$ cat config.mk
export PLATFORM = asap7
export DESIGN_NAME = mem_dma_engine
export DESIGN_NICKNAME = d
export VERILOG_FILES = /design/src/rtl/mem_dma_engine.sv
export SDC_FILE = /design/constraint.sdc
export NUM_CORES = 1
export LEC_CHECK = 0
export ABC_CLOCK_PERIOD_IN_PS = 210
export BUFFER_PORTS_ARGS = -buffer_cell BUFx2_ASAP7_75t_R
export CAP_MARGIN = 40
export CORE_UTILIZATION = 50
export CORNER = TC
export DETAILED_ROUTE_END_ITERATION = 8
export PLACE_DENSITY = 0.78
export SETUP_SLACK_MARGIN = 20.0
export SYNTH_ARGS = -nofsm -noshare
export SYNTH_HDL_FRONTEND = slang
export SYNTH_SLANG_ARGS = --single-unit
$ cat constraint.sdc
# times in ps, capacitances in fF
create_clock -name clk -period 210 [get_ports clk]
set_input_delay 10.5 -clock clk [delete_from_list [all_inputs] [get_ports clk]]
set_output_delay 10.5 -clock clk [all_outputs]
set_load 1 [all_outputs]
$ cat src/rtl/mem_dma_engine.sv
// rtl/mem_dma_engine.sv - block COPY/FILL initiator for a single-port word memory
// Walks forward one word at a time: COPY alternates READ/WRITE, FILL issues a write every cycle.
module mem_dma_engine #(
   parameter int ADDR_W = 10,
   parameter int DATA_W = 32
) (
   input  logic              clk,
   input  logic              rst,
   input  logic              start,
   input  logic              mode,
   input  logic [ADDR_W-1:0] src_addr,
   input  logic [ADDR_W-1:0] dst_addr,
   input  logic [ADDR_W:0]   len,
   input  logic [DATA_W-1:0] fill_value,
   input  logic              abort,
   output logic              busy,
   output logic              done,
   output logic [ADDR_W:0]   words_done,
   output logic              mem_we,
   output logic [ADDR_W-1:0] mem_addr,
   output logic [DATA_W-1:0] mem_wdata,
   input  logic [DATA_W-1:0] mem_rdata
);

   typedef enum logic [1:0] {
      S_IDLE  = 2'd0,
      S_READ  = 2'd1,
      S_WRITE = 2'd2,
      S_DONE  = 2'd3
   } state_t;

   state_t            state;
   state_t            state_nxt;
   logic              mode_q;
   logic [ADDR_W-1:0] src_ptr;
   logic [ADDR_W-1:0] dst_ptr;
   logic [ADDR_W:0]   remaining;
   logic [DATA_W-1:0] fill_q;
   logic [DATA_W-1:0] rd_buf;

   always_ff @(posedge clk) begin
      if (rst) begin
         state <= S_IDLE;
      end else begin
         state <= state_nxt;
      end
   end

   // The last write is the one issued while remaining is still 1.
   always_comb begin
      state_nxt = state;
      case (state)
         S_IDLE: begin
            if (start) begin
               if (len == '0) begin
                  state_nxt = S_DONE;
               end else if (mode) begin
                  state_nxt = S_WRITE;
               end else begin
                  state_nxt = S_READ;
               end
            end
         end
         S_READ: begin
            state_nxt = abort ? S_IDLE : S_WRITE;
         end
         S_WRITE: begin
            if (abort) begin
               state_nxt = S_IDLE;
            end else if (remaining == (ADDR_W+1)'(1)) begin
               state_nxt = S_DONE;
            end else if (mode_q) begin
               state_nxt = S_WRITE;
            end else begin
               state_nxt = S_READ;
            end
         end
         default: begin
            state_nxt = S_IDLE;
         end
      endcase
   end

   always_comb begin
      busy      = 1'b0;
      done      = 1'b0;
      mem_we    = 1'b0;
      mem_addr  = '0;
      mem_wdata = '0;
      case (state)
         S_READ: begin
            busy     = 1'b1;
            mem_addr = src_ptr;
         end
         S_WRITE: begin
            busy      = 1'b1;
            mem_addr  = dst_ptr;
            mem_wdata = mode_q ? fill_q : rd_buf;
            mem_we    = ~rst & ~abort;
         end
         S_DONE: begin
            done = 1'b1;
         end
         default: begin
            busy = 1'b0;
         end
      endcase
   end

   // Pointers are ADDR_W wide so they wrap around the memory for free.
   always_ff @(posedge clk) begin
      if (rst) begin
         mode_q     <= 1'b0;
         src_ptr    <= '0;
         dst_ptr    <= '0;
         remaining  <= '0;
         fill_q     <= '0;
         rd_buf     <= '0;
         words_done <= '0;
      end else begin
         case (state)
            S_IDLE: begin
               if (start) begin
                  mode_q     <= mode;
                  src_ptr    <= src_addr;
                  dst_ptr    <= dst_addr;
                  remaining  <= len;
                  fill_q     <= fill_value;
                  words_done <= '0;
               end
            end
            S_READ: begin
               if (!abort) begin
                  rd_buf  <= mem_rdata;
                  src_ptr <= src_ptr + ADDR_W'(1);
               end
            end
            S_WRITE: begin
               if (!abort) begin
                  dst_ptr    <= dst_ptr + ADDR_W'(1);
                  words_done <= words_done + (ADDR_W+1)'(1);
                  remaining  <= remaining - (ADDR_W+1)'(1);
               end
            end
            default: begin
               remaining <= remaining;
            end
         endcase
      end
   end

endmodule

# [Yosys cells after proc, flatten, opt, wreduce, memory -nomap -nowiden]
# Cells that the tools add are included.
[totals] reg_bits=109 latchBits=0 mem_bits_rw=0 romBits=0 inputBits=100 out_inout_bits=56 word_cells=57 mem_count=0
[op_classes] n_addsub=4 multipliers=0 n_div=0 order_cmp=0 eq_ne=7 n_shift=0 n_mux=26 bitwise_logic=3 n_reduce_logical=9
[ops] cell="32-bit two-way mux" count=2
[ops] cell="10-bit case mux with 2 select lines" count=3
[ops] cell="11-bit two-way mux" count=4
[ops] cell="11-bit case mux with 2 select lines" count=2
[ops] cell="10-bit two-way mux" count=4
[ops] cell="10-bit by 1-bit adder with 10-bit output (second input constant)" count=2
[ops] cell="2-bit two-way mux" count=7
[ops] cell="11-bit by 1-bit adder with 11-bit output (second input constant)" count=1
[ops] cell="11-bit by 1-bit == test with 1-bit output (second input constant)" count=1
[ops] cell="11-bit zero test" count=1
[ops] cell="11-bit by 1-bit subtractor with 11-bit output (second input constant)" count=1
[ops] cell="2-bit inequality test (second input constant)" count=3
[ops] cell="2-bit case mux with 3 select lines" count=1
[ops] cell="3-bit AND reduction" count=2
[ops] cell="2-bit == test (second input constant)" count=2
[ops] cell="2-bit AND reduction" count=2
[ops] cell="2-bit nonzero test" count=2
[ops] cell="1-bit two-way mux" count=3
[ops] cell="2-bit by 1-bit == test with 1-bit output (second input constant)" count=1
[ops] cell="2-bit zero test" count=1
[ops] cell="1-bit inverter" count=2
[ops] cell="2-bit OR reduction" count=1
[ops] cell="1-bit bitwise AND" count=1

# [Depth between registers and ports, before layout]
# Gate-level depths: netlist of the first run.
[depth] ltp_word=4 ltp_mapped=7

# [Worst setup path before layout of the first run]
# OpenSTA, ideal clock, no wires.
[synth_timing] kind="reg2reg" startpoint="register state[0]" endpoint="register words_done[10]" setup_ps=18.6 arrival_ps=228.6 required_time_ps=191.4 slack_ps=-37.2 stages_incl_launch_ff=7 period_less_slack_ps=247.2 cell_sequence="DFFHQNx1 > INVx1 > BUFx3 > BUFx3 > AOI211x1 > AND4x1 > OA21x2"
[synth_between] elab_chain_cells=3 word_cells_on_any_way=7 classes_between="eq/ne: 3; mux: 1; reduce/logical: 3"
[synth_rtl] item="start: declaration" line="32" text="state_t state;"
[synth_rtl] item="start signal: assignment" line="45" text="state <= state_nxt;"
[synth_rtl] item="2-bit == test / 2-bit zero test (equally long branches)" line="121" text="case (state)"
[synth_rtl] item="2-bit inequality test (no line) / 2-bit nonzero test (equally long branches)"
[synth_rtl] item="3-bit AND reduction (no line)"
[synth_rtl] item="end signal: assignment" line="141" text="words_done <= words_done + (ADDR_W+1)'(1);"
[synth_rtl] item="end: declaration" line="18" text="output logic [ADDR_W:0] words_done,"
# Several ways; a longest one is shown, not always the timed one.
# A chain may end at the register's enable or synchronous reset.

# [Worst setup path in the final report of the first run]
[layout_timing] startpoint="register state[1]" endpoint="register remaining[9]"
[layout_between] elab_chain_cells=3 word_cells_on_any_way=7 classes_between="eq/ne: 3; mux: 1; reduce/logical: 3"
[layout_rtl] item="2-bit == test / 2-bit zero test (equally long branches)" line="121"
[layout_rtl] item="2-bit inequality test (no line) / 2-bit nonzero test (equally long branches)"
[layout_rtl] item="3-bit AND reduction (no line)"
[layout_rtl] item="end signal: assignment" line="127" text="remaining <= len;"
[layout_rtl] item="end signal: assignment" line="142" text="remaining <= remaining - (ADDR_W+1)'(1);"
[layout_rtl] item="end signal: assignment" line="146" text="remaining <= remaining;"
[layout_rtl] item="end: declaration" line="37" text="logic [ADDR_W:0] remaining;"
# Several ways; a longest one is shown, not always the timed one.

==> out/metrics.yaml, run 1 <==
yosysWarnings: 1
area_growth_pct: 59.7
globalRoute.totalOverflow: 0
dieArea_sq_um: 232
cp_common_cell: "BUFx6f"
drive_above_1_share: 0.671
grt_pass1_wl_um: 4290
hp-class: "in2reg"
wl_per_cell_um: 2.44
outcome: "complete, but fails checks"
slew_violations: 0
h-tree-depth: 3
r2r_cells: 8
drc: 0
syn_nets: 799
worst_pin_slew_ps: 70.5
leakage_uw: 0.151
io_pins: 156
critical_path_peak_fanout: 6
relSlewSlack: 0.780
cts_root_buf: "BUFx4"
fin_nets: 1303
path_class: "reg2reg"
maxCapViolCount: 0
post-place-ws_ps: -31.8
clk_latency_ps: 71
cts.path.max_buffers: 2
finalCriticalPeriod_ps: 297
cts_tree: "built"
dr_wl_m4_um: 403
ys_top_cells_by_area: "DFFHQNx1, OA211x2, NAND2x1, OA21x2, OR2x2"
ant_nets: 0
worstPathArrival_ps: 354
clk_pin_slew_ps: 36
rsz0062_at_grt: "yes"
critPathRequiredTime_ps: 267
p_per_area_nw_per_um2: 12700
finalPower_uw: 1770
numCtsBuffers: 9
avgSynthCellArea_sq_um: 0.125
synthArstFlopShare: 0
dr.first_iter.drc_count: 293
cp_slowest_cell: "DFFHQNx1"
fin_crit_sh: 1.42
cp_cell_sequence: "BUFx6f > BUFx6f > BUFx6f > OR2x6 > AOI21x1 > BUFx6f > OA21x2 > OA21x2"
setup_slack_ps: -87.5
synth-seq-cells: 109
port_buffers: 155
cp-start-kind: "flop"
grt_start_max_net_pins: 59
antennaDiodeCount: 0
first_pass_iters: 4
grt_pass1_vias: 8684
vias: 9526
grtUsageTotal: 0.143
synth_area_sq_um: 87.6
fmax_mhz: 3360
holdPathStages: 4
dr_wl_m3_um: 1670
avgViaCountPerCell: 7.31
violations: "setup timing"
max_stage_delay_ps: 75
ys_types: 34
finalHoldViolCount: 0
synth.top_cell.area_share: 0.363
rows: 48
ys_seq_area_frac: 0.363
fin_skew_ps: 6.82
wl_m2_um: 947
die_h_um: 15.2
endpoint_kind: "flop"
synth_flop_cell: "DFFHQNx1"
syn_inst: 699
clock-sinks: 109
fin_util: 0.819
yosys.area.top_type: "DFFHQNx1"
wl_um: 3180
setup_violations: 154
core-area_sq_um: 171
fp.dieW_um: 15.2
start_util: 0.513
dpl.hpwl_um: 1590
gp_congestion: 0.587
max-vdd-ir-drop_uv: 5250
==> layer usage <==
metal	GRT usage	part of all wire	up-vias
M4	0.0306	0.13	155
M7	0	0	-
M5	0.0399	0.048	0
M3	0.321	0.53	945
M1	-	-	3503
M6	0	0	0
M2	0.298	0.30	4923
==> per-stage QoR <==
| step | instances | TNS [ps] | instance area (sq um) | hold WS (ps) |
|---|---|---|---|---|
| final | 1304 | -10080 | 140 | 2.74 |
| after global routing | 1304 | -10609 | 140 | -0.107 |
| after CTS | 1235 | -8096 | 132 | 0.0241 |
| after detailed placement | 979 | -2204 | 107 | 46.3 |
| after global placement | 979 | -1956 | 107 | 44.9 |
| after floorplan | 699 | -1380 | 90.1 | 24.7 |
==> synth_stat cells (3+ instances only) <==
library cell,number
DFFHQNx1,109
OA211x2,106
NAND2x1,77
INVx1,76
BUFx2,45
OR2x2,39
OA21x2,36
AO21x1,30
OR3x1,19
AND3x1,17
AO32x1,16
NOR2x1,16
OAI21x1,13
OR4x1,12
AND4x1,11
AOI21x1,11
AO22x1,9
AND2x2,8
BUFx3,8
AND5x1,7
BUFx6f,6
OAI22x1,5
AOI211x1,4
AOI221x1,4
OR5x1,3
==> cells by family (layout without fill, tap and decap cells) <==
logic type	after synthesis	after routing	share of synthesized area
xor gates and xnor gates	1	1	0.00183
DFF	109	109	0.363
and+or+nand+nor	212	215	0.221
AOI/OAI and AO/OA	240	241	0.318
buffers and inverters	137	642	0.0961
==> layout make-up <==
cell class | count | area (sq um)
sequential | 109 | 31.8
fill | 585 | 30.9
clock buffer | 11 | 1.79
tap | 96 | 2.80
multi-input combinational | 457 | 50.2
timing repair buffer | 550 | 48.5
inverter | 76 | 3.54
clock inverter | 5 | 1.21
==> power by group <==
group	switching (uW)	total (uW)	leakage [uW]	internal, uW
Clock	244	436	0.00332	192
Sequential	33.1	711	0.0244	678
Combinational	274	628	0.123	354
==> worst paths after layout <==
kind | from | slack [ps] | end
worst max register to register | state[1] | -87 | remaining[9]
worst min-delay path | len[10] | 3 | remaining[10]
worst min register to register | words_done[10] | 76 | words_done[10]
worst max-delay path | state[1] | -87 | remaining[9]
==> state kept, by name, summed over array words and instances, names as in the netlist <==
signal and flops:
fill_q 32, rd_buf 32, remaining 11, words_done 11
dst_ptr 10, src_ptr 10, state 2, mode_q 1
==> critical path, delay by kind of cell (launching register included) <==
kind | cells | cell delay, ps
buf+inv | 4 | 96
compound gates | 3 | 81
flops | 1 | 75
simple gates | 1 | 28
==> repair_timing <==
| item | 4_1_cts | 5_1_grt |
|---|---|---|
| hold endpoints to repair | 99 | 42 |
| setup buffers | 36 | 23 |
| endpoints found under the setup margin | 164 | 164 |
| resized for setup | 138 | 40 |
| gates cloned | 20 | 4 |
| pin swaps | 42 | 45 |
| hold buffers | 184 | 42 |
==> placed cells by master (no fill, tap or decap), drive strengths merged <==
| master | netlist | final |
|---|---|---|
| BUF | 61 | 561 |
| DFFHQN | 109 | 109 |
| OA211 | 106 | 106 |
| INV | 76 | 78 |
| NAND2 | 77 | 77 |
| OR2 | 39 | 39 |
| OA21 | 36 | 36 |
| AO21 | 31 | 32 |
| OR3 | 19 | 19 |
| AND3 | 17 | 17 |
| AO32 | 16 | 16 |
| NOR2 | 16 | 16 |
| OAI21 | 13 | 13 |
| OR4 | 12 | 12 |
| AOI21 | 11 | 11 |
| AND4 | 11 | 11 |
| AND2 | 8 | 11 |
| AO22 | 9 | 9 |
| AND5 | 7 | 7 |
| OAI22 | 5 | 5 |
| AOI211 | 4 | 4 |
| AOI221 | 4 | 4 |
| OR5 | 3 | 3 |
| CKINVDC | 0 | 3 |
| NOR3 | 2 | 2 |
| AO221 | 2 | 2 |
| AO211 | 1 | 1 |
| OA221 | 1 | 1 |
| XNOR2 | 1 | 1 |
| NAND3 | 1 | 1 |
| OA31 | 1 | 1 |
Power figures use the tool's default switching activity.
==> run 2, diff against run 1 <==
--- a/config.mk
+++ b/config.mk
@@ -8,6 +8,7 @@
 export ABC_CLOCK_PERIOD_IN_PS = 210
 export BUFFER_PORTS_ARGS = -buffer_cell BUFx2_ASAP7_75t_R
 export CAP_MARGIN = 40
+export CORE_ASPECT_RATIO = 0.5
 export CORE_UTILIZATION = 50
 export CORNER = TC
 export DETAILED_ROUTE_END_ITERATION = 8
==> run 2 against run 1 <==
  * Power shrank 3.5%
  * Non-clock buffer count fell by 35
  * Largest power group unchanged
  * Critical path depth is 1 lower
  * Core utilization shrank 2.1 points
  * The flow still finishes with violations (setup timing)
  * Cell count down 4.7%
  * Largest cell class unchanged
  * First-iteration DRC count down 13%
==> out/metrics.yaml, run 2 (synthesis gave the netlist of run 1 again) <==
relSlewSlack: 0.579  # -0.201
layout_common_cells: "BUFx2, BUFx3, DFFHQNx1"
endpoint_kind: "flop"
fp.dieW_um: 20.7  # +36%
fin_crit_sh: 1.37  # -0.0501
cp_slowest_cell: "DFFHQNx1"
violations: "setup timing"
worstPathArrival_ps: 344  # -10 ps
rows: 34  # -29%
grt_pass1_vias: 8578  # -1.2%
path_class: "reg2reg"
post-place-ws_ps: -44.1  # -12.3 ps
p_seq_frac: 0.416  # +0.016
wl_per_cell_um: 2.32  # -4.9%
dp_cells: 944  # -3.6%
cp_cell_sequence: "BUFx6f > BUFx6f > OR3x2 > BUFx6f > BUFx12f > NAND2x2 > OA211x2"
grtUsageTotal: 0.138  # -0.00524
die_h_um: 11.4  # -25%
top_regs: "fill_q (32), rd_buf (32)"
wl_um: 2880  # -9.4%
cp_common_cell: "BUFx6f"
setup_violations: 154  # unchanged
hp-class: "in2reg"
dr_wl_m3_um: 1520  # -9.4%
vias: 9230  # -3.1%
clock-sinks: 109  # unchanged
drc: 0  # unchanged
finalCriticalPeriod_ps: 287  # -10.5 ps
grt_start_max_net_pins: 79  # +34%
p_sw_uw: 512  # -7.0%
area_growth_pct: 56.3
globalRoute.totalOverflow: 0  # unchanged
dpl.hpwl_um: 1510  # -4.8%
numCtsBuffers: 9  # unchanged
first_pass_iters: 4  # unchanged
cts_root_buf: "BUFx4"
finalPower_uw: 1710  # -3.5%
core-area_sq_um: 172  # +0.44%
leakage_uw: 0.150  # -0.67%
reg2reg_from: "state[0]"
start_util: 0.511  # -0.00227
max-vdd-ir-drop_uv: 4530  # -14%
pwr-share-clk: 0.223  # -0.023
grt_pass1_wl_um: 4160  # -3.0%
maxCapViolCount: 0  # unchanged
fmax_mhz: 3480  # +3.7%
clk_pin_slew_ps: 32  # -4 ps
dieArea_sq_um: 235  # +1.4%
p_int_uw: 1200  # -1.9%
h-tree-depth: 3  # unchanged
cp-start-kind: "flop"
cts_tree: "built"
r2r_slack_ps: -77  # +11 ps
antennaDiodeCount: 0  # unchanged
fin_skew_ps: 5.42  # -1.40 ps
slew_violations: 0  # unchanged
cp_num_buf_inv: 4  # unchanged
max_stage_delay_ps: 73  # -2 ps
layout_commonest_cell: "BUFx2"
crit_family: "buffers and inverters"
wl_m2_um: 948  # +0.11%
setup_slack_ps: -77.0  # +10.5 ps
critical_path_peak_fanout: 7  # +1
hold_start: "src_addr[9]"
dr.first_iter.drc_count: 256  # -13%
critPathRequiredTime_ps: 267  # about the same
crit_start: "state[0]"
clk_latency_ps: 69  # about the same
ant_nets: 0  # unchanged
p_per_area_nw_per_um2: 12500  # -1.4%
swShare: 0.299  # -0.0114
finalHoldViolCount: 0  # unchanged
power_frac_comb: 0.361  # +0.007
gp_congestion: 0.548  # -6.8%
drive_above_1_share: 0.665  # -0.00668
port_buffers: 155  # unchanged
fin_nets: 1271  # -2.5%
dr_wl_m4_um: 316  # -22%
instances_no_fill: 1243  # -4.7%
worst_pin_slew_ps: 135  # +64.2 ps
io_pins: 156  # unchanged
outcome: "complete, but fails checks"
avgViaCountPerCell: 7.43  # +1.6%
rsz0062_at_grt: "yes"
cts.path.max_buffers: 2  # unchanged
run 2: changes by cell type in the layout (fill, tap and decap cells not counted), moves of 3 or more:
cell / previous run / this run
BUFx12f: 10 / 20
BUFx2: 333 / 307
BUFx3: 147 / 144
BUFx6f: 55 / 40
NAND2x1: 57 / 54
NAND2x2: 20 / 23
run 2: final timing paths:
kind                endpoint  cells past startpoint
setup / recovery  rd_buf[24]                      7
hold / removal    src_ptr[9]                      4
setup reg to reg  rd_buf[24]                      7
hold reg to reg   dst_ptr[8]                      1
run 2: final cells by class:
type | instances | area (sq um)
Timing Repair Buffer | 515 | 46.8
Timing Repair inverter | 1 | 0.0583
Clock inverter | 2 | 0.467
Sequential cell | 109 | 31.8
Inverter | 76 | 3.54
Clock buffer | 13 | 1.75
Tap cell | 68 | 1.98
Fill cell | 702 | 34.7
Multi-Input combinational cell | 459 | 50.4
run 2: through the flow:
stage / util / instance area [sq um] / TNS, ps / hold slack [ps]
after global routing: 0.798 / 137 / -10724 / -0.676
after floorplan: - / 90.1 / -1380 / 24.7
after global placement: 0.612 / 105 / -3026 / 45.3
final: 0.798 / 137 / -10172 / 1.79
after CTS: 0.758 / 130 / -8293 / 0.484
after detailed placement: 0.612 / 105 / -3232 / 45.5
run 2: power groups by stage:
stage          Combinational (uW)  Clock (uW)  Sequential (uW)
6_report                      618         383              712
5_1_grt                       637         399              715
4_1_cts                       564         381              709
3_5_place_dp                  432           0              735
3_3_place_gp                  428           0              735
2_1_floorplan                 329           0              737
run 2: metal layers:
| metal | global-route usage | vias to the layer above | share of wire |
|---|---|---|---|
| M7 | 0 | - | 0 |
| M6 | 0 | 0 | 0 |
| M5 | 0.0352 | 0 | 0.034 |
| M4 | 0.0347 | 123 | 0.11 |
| M3 | 0.306 | 781 | 0.53 |
| M2 | 0.291 | 4886 | 0.33 |
| M1 | - | 3440 | - |
run 2: worst register-to-register path, delay by kind of cell, from the launching register on:
family | cells | stage delay [ps]
AO/OA/AOI/OAI | 1 | 29
buffers and inverters | 4 | 111
flip-flops | 1 | 73
AND/OR/NAND/NOR | 2 | 62
run 2: timing repair:
item                       CTS  global route
setup buffers               40            16
gates resized for setup    145            55
hold endpoints to repair    99            23
setup endpoints to repair  164           164
pin swaps                   35            39
gates cloned                18             8
hold buffers               179            23
==> run 3, diff against run 2 <==
--- a/config.mk
+++ b/config.mk
@@ -5,14 +5,15 @@
 export SDC_FILE = /design/constraint.sdc
 export NUM_CORES = 1
 export LEC_CHECK = 0
+export ABC_AREA = 1
 export ABC_CLOCK_PERIOD_IN_PS = 210
 export BUFFER_PORTS_ARGS = -buffer_cell BUFx2_ASAP7_75t_R
 export CAP_MARGIN = 40
 export CORE_ASPECT_RATIO = 0.5
-export CORE_UTILIZATION = 50
+export CORE_UTILIZATION = 51
 export CORNER = TC
 export DETAILED_ROUTE_END_ITERATION = 8
-export PLACE_DENSITY = 0.78
+export PLACE_DENSITY = 0.79
 export SETUP_SLACK_MARGIN = 20.0
 export SYNTH_ARGS = -nofsm -noshare
 export SYNTH_HDL_FRONTEND = slang
==> run 3 against run 2 <==
  * The run still ends with setup timing unresolved
  * Critical path depth down 1
  * Register-to-register slack worse by 6 ps
  * Cell count up 8.8%
  * Sequential share of layout area down 0.83 points
  * Core utilization up 1.7 points
  * Sequential power down 0.6%
  * Fmax down 6.8%
  * Global-route usage down 0.066 points
  * Synthesized cell count up 11%
  * Highest routed layer unchanged
==> out/metrics.yaml, run 3 <==
outcome: "complete, but fails checks"
violations: "setup timing"
dieArea_sq_um: 242  # +2.9%
fmax_mhz: 3250  # -6.8%
ys_seq_area_frac: 0.344  # -0.0186
cts_root_buf: "BUFx4"
drive_above_1_share: 0.650  # -0.0144
setup_violations: 154  # unchanged
drc: 0  # unchanged
synth.top_cell.area_share: 0.344  # -0.0186
slew_violations: 0  # unchanged
fin_crit_sh: 1.47  # +0.100
vias: 9540  # +3.4%
top_regs: "fill_q (32), rd_buf (32)"
clock-sinks: 109  # unchanged
worst_pin_slew_ps: 97.2  # -37.5 ps
critPathRequiredTime_ps: 200  # -67 ps
relSlewSlack: 0.696  # +0.117
syn_nets: 873  # +9.3%
syn_inst: 773  # +11%
dr_wl_m4_um: 345  # +9.2%
ys_types: 34  # unchanged
die_h_um: 11.5  # +1.4%
port_buffers: 155  # unchanged
avgViaCountPerCell: 7.06  # -5.0%
dr.first_iter.drc_count: 150  # -41%
core-area_sq_um: 174  # +1.4%
synth_common_cells: "OA21x2, INVx1, DFFHQNx1"
globalRoute.totalOverflow: 0  # unchanged
fin_skew_ps: 6.09  # +0.671 ps
worstPathArrival_ps: 298  # -46 ps
max-vdd-ir-drop_uv: 5150  # +14%
h-tree-depth: 3  # unchanged
fin_setup_tns_ps: -10233  # -60.8 ps
gp_congestion: 0.550  # +0.37%
ys_top_cells_by_area: "DFFHQNx1, OA21x2, AOI21x1, INVx1, NOR2x1"
finalCriticalPeriod_ps: 308  # +21.0 ps
path_class: "reg2out"
hold_slack_ps: 1.15  # -0.641 ps
endpoint_kind: "output port"
first_pass_iters: 4  # unchanged
synthArstFlopShare: 0  # unchanged
ff_latch_area_sq_um: 31.8  # about the same
grt_pass1_wl_um: 4310  # +3.4%
critical_path_peak_fanout: 26  # +19
p_per_area_nw_per_um2: 12500  # -0.19%
grtUsageTotal: 0.137  # -0.000657
yosys.area.top_type: "DFFHQNx1"
rows: 34  # unchanged
numCtsBuffers: 9  # unchanged
fp.dieW_um: 21.0  # +1.5%
avgSynthCellArea_sq_um: 0.119  # -4.7%
layout_common_cells: "BUFx2, OA21x2, BUFx3"
r2r_slack_ps: -83  # -6 ps
grt_pass1_vias: 9030  # +5.3%
placed_cell_area_sq_um: 112  # +7.0%
finalHoldViolCount: 0  # unchanged
clk_latency_ps: 70  # about the same
dr_wl_m3_um: 1570  # +3.6%
yosysWarnings: 1  # unchanged
layout_commonest_cell: "BUFx2"
ant_nets: 0  # unchanged
maxCapViolCount: 0  # unchanged
synth-seq-cells: 109  # unchanged
setup_slack_ps: -98.0  # -21.0 ps
grt_start_max_net_pins: 40  # -49%
antennaDiodeCount: 0  # unchanged
post-route-cell-area_sq_um: 142  # +3.7%
multi_input_area_sq_um: 52.8  # +4.7%
synth_area_sq_um: 92.3  # +5.4%
cts.path.max_buffers: 2  # unchanged
hp-class: "in2reg"
yosysMostFrequentCell: "OA21x2"
wl_um: 3060  # +6.1%
fin_nets: 1379  # +8.5%
cp-start-kind: "flop"
dpl.hpwl_um: 1630  # +7.4%
wl_per_cell_um: 2.26  # -2.5%
clk_pin_slew_ps: 37  # +5 ps
fill_cells: 655  # -6.7%
cts_tree: "built"
io_pins: 156  # unchanged
leakage_uw: 0.151  # +0.65%
wl_m2_um: 955  # +0.74%
synth_flop_cell: "DFFHQNx1"
area_growth_pct: 53.7
start_util: 0.531  # +0.0199
rsz0062_at_grt: "yes"
[run 3: through the flow]
step / power, uW / instances / utilization / setup WS, ps
after floorplan: 1090 / 773 / - / -34.0
after global placement: 1220 / 1047 / 0.645 / -30.9
after detailed placement: 1230 / 1047 / 0.645 / -33.8
after CTS: 1720 / 1327 / 0.795 / -83.3
after global routing: 1800 / 1352 / 0.815 / -105
final: 1770 / 1352 / 0.815 / -98.0
[run 3: path summary, 6_finish.rpt]
path | startpoint | endpoint | cells past startpoint
max reg2reg | state[1] | rd_buf[19] | 10
min | dst_addr[1] | dst_ptr[1] | 5
max | state[1] | mem_wdata[14] | 6
min reg2reg | dst_ptr[3] | dst_ptr[3] | 1
[run 3: final cells by class]
type / instances / area share
multi-input cells: 495 / 0.372
clock inverters: 2 / 0.00298
well taps: 68 / 0.0140
inverters: 121 / 0.0393
repair buffers: 543 / 0.334
flip-flops and latches: 109 / 0.224
clock buffers: 14 / 0.0132
[run 3: power breakdown]
group | internal, uW | total (uW) | switching, uW
Sequential | 680 | 708 | 27.7
Combinational | 361 | 668 | 307
Clock | 174 | 396 | 222
Total | 1210 | 1770 | 557
[run 3: layer usage]
metal  part of all wire  track usage  up-vias
M1                    -            -     3558
M2                 0.31        0.275     4993
M3                 0.51        0.305      808
M4                 0.11       0.0401      181
M5                0.060       0.0444        0
M6                    0            0        0
M7                    0            0        -
[run 3: worst max-delay path: stages (launching register included)]
cell and delay (ps):
DFFHQNx1 68, BUFx6f 27, NOR2x2 17, BUFx10 29
OA21x2 30, OA21x2 22, BUFx2 19
[run 3: what timing repair did]
item                                    4_1_cts  5_1_grt
endpoints found under the hold margin        98        5
endpoints found under the setup margin      161      164
cloned                                        9        1
resized for setup                            95       34
pin swaps                                    36       15
setup buffers                                33       20
hold buffers                                222        5
[run 3: cells by family after synthesis]
| family | count (synthesis) | share of synthesized area |
|---|---|---|
| AOI/OAI and AO/OA | 337 | 0.383 |
| buffers and inverters | 170 | 0.103 |
| and+or+nand+nor | 155 | 0.166 |
| DFF | 109 | 0.344 |
| xor gates and xnor gates | 2 | 0.00347 |
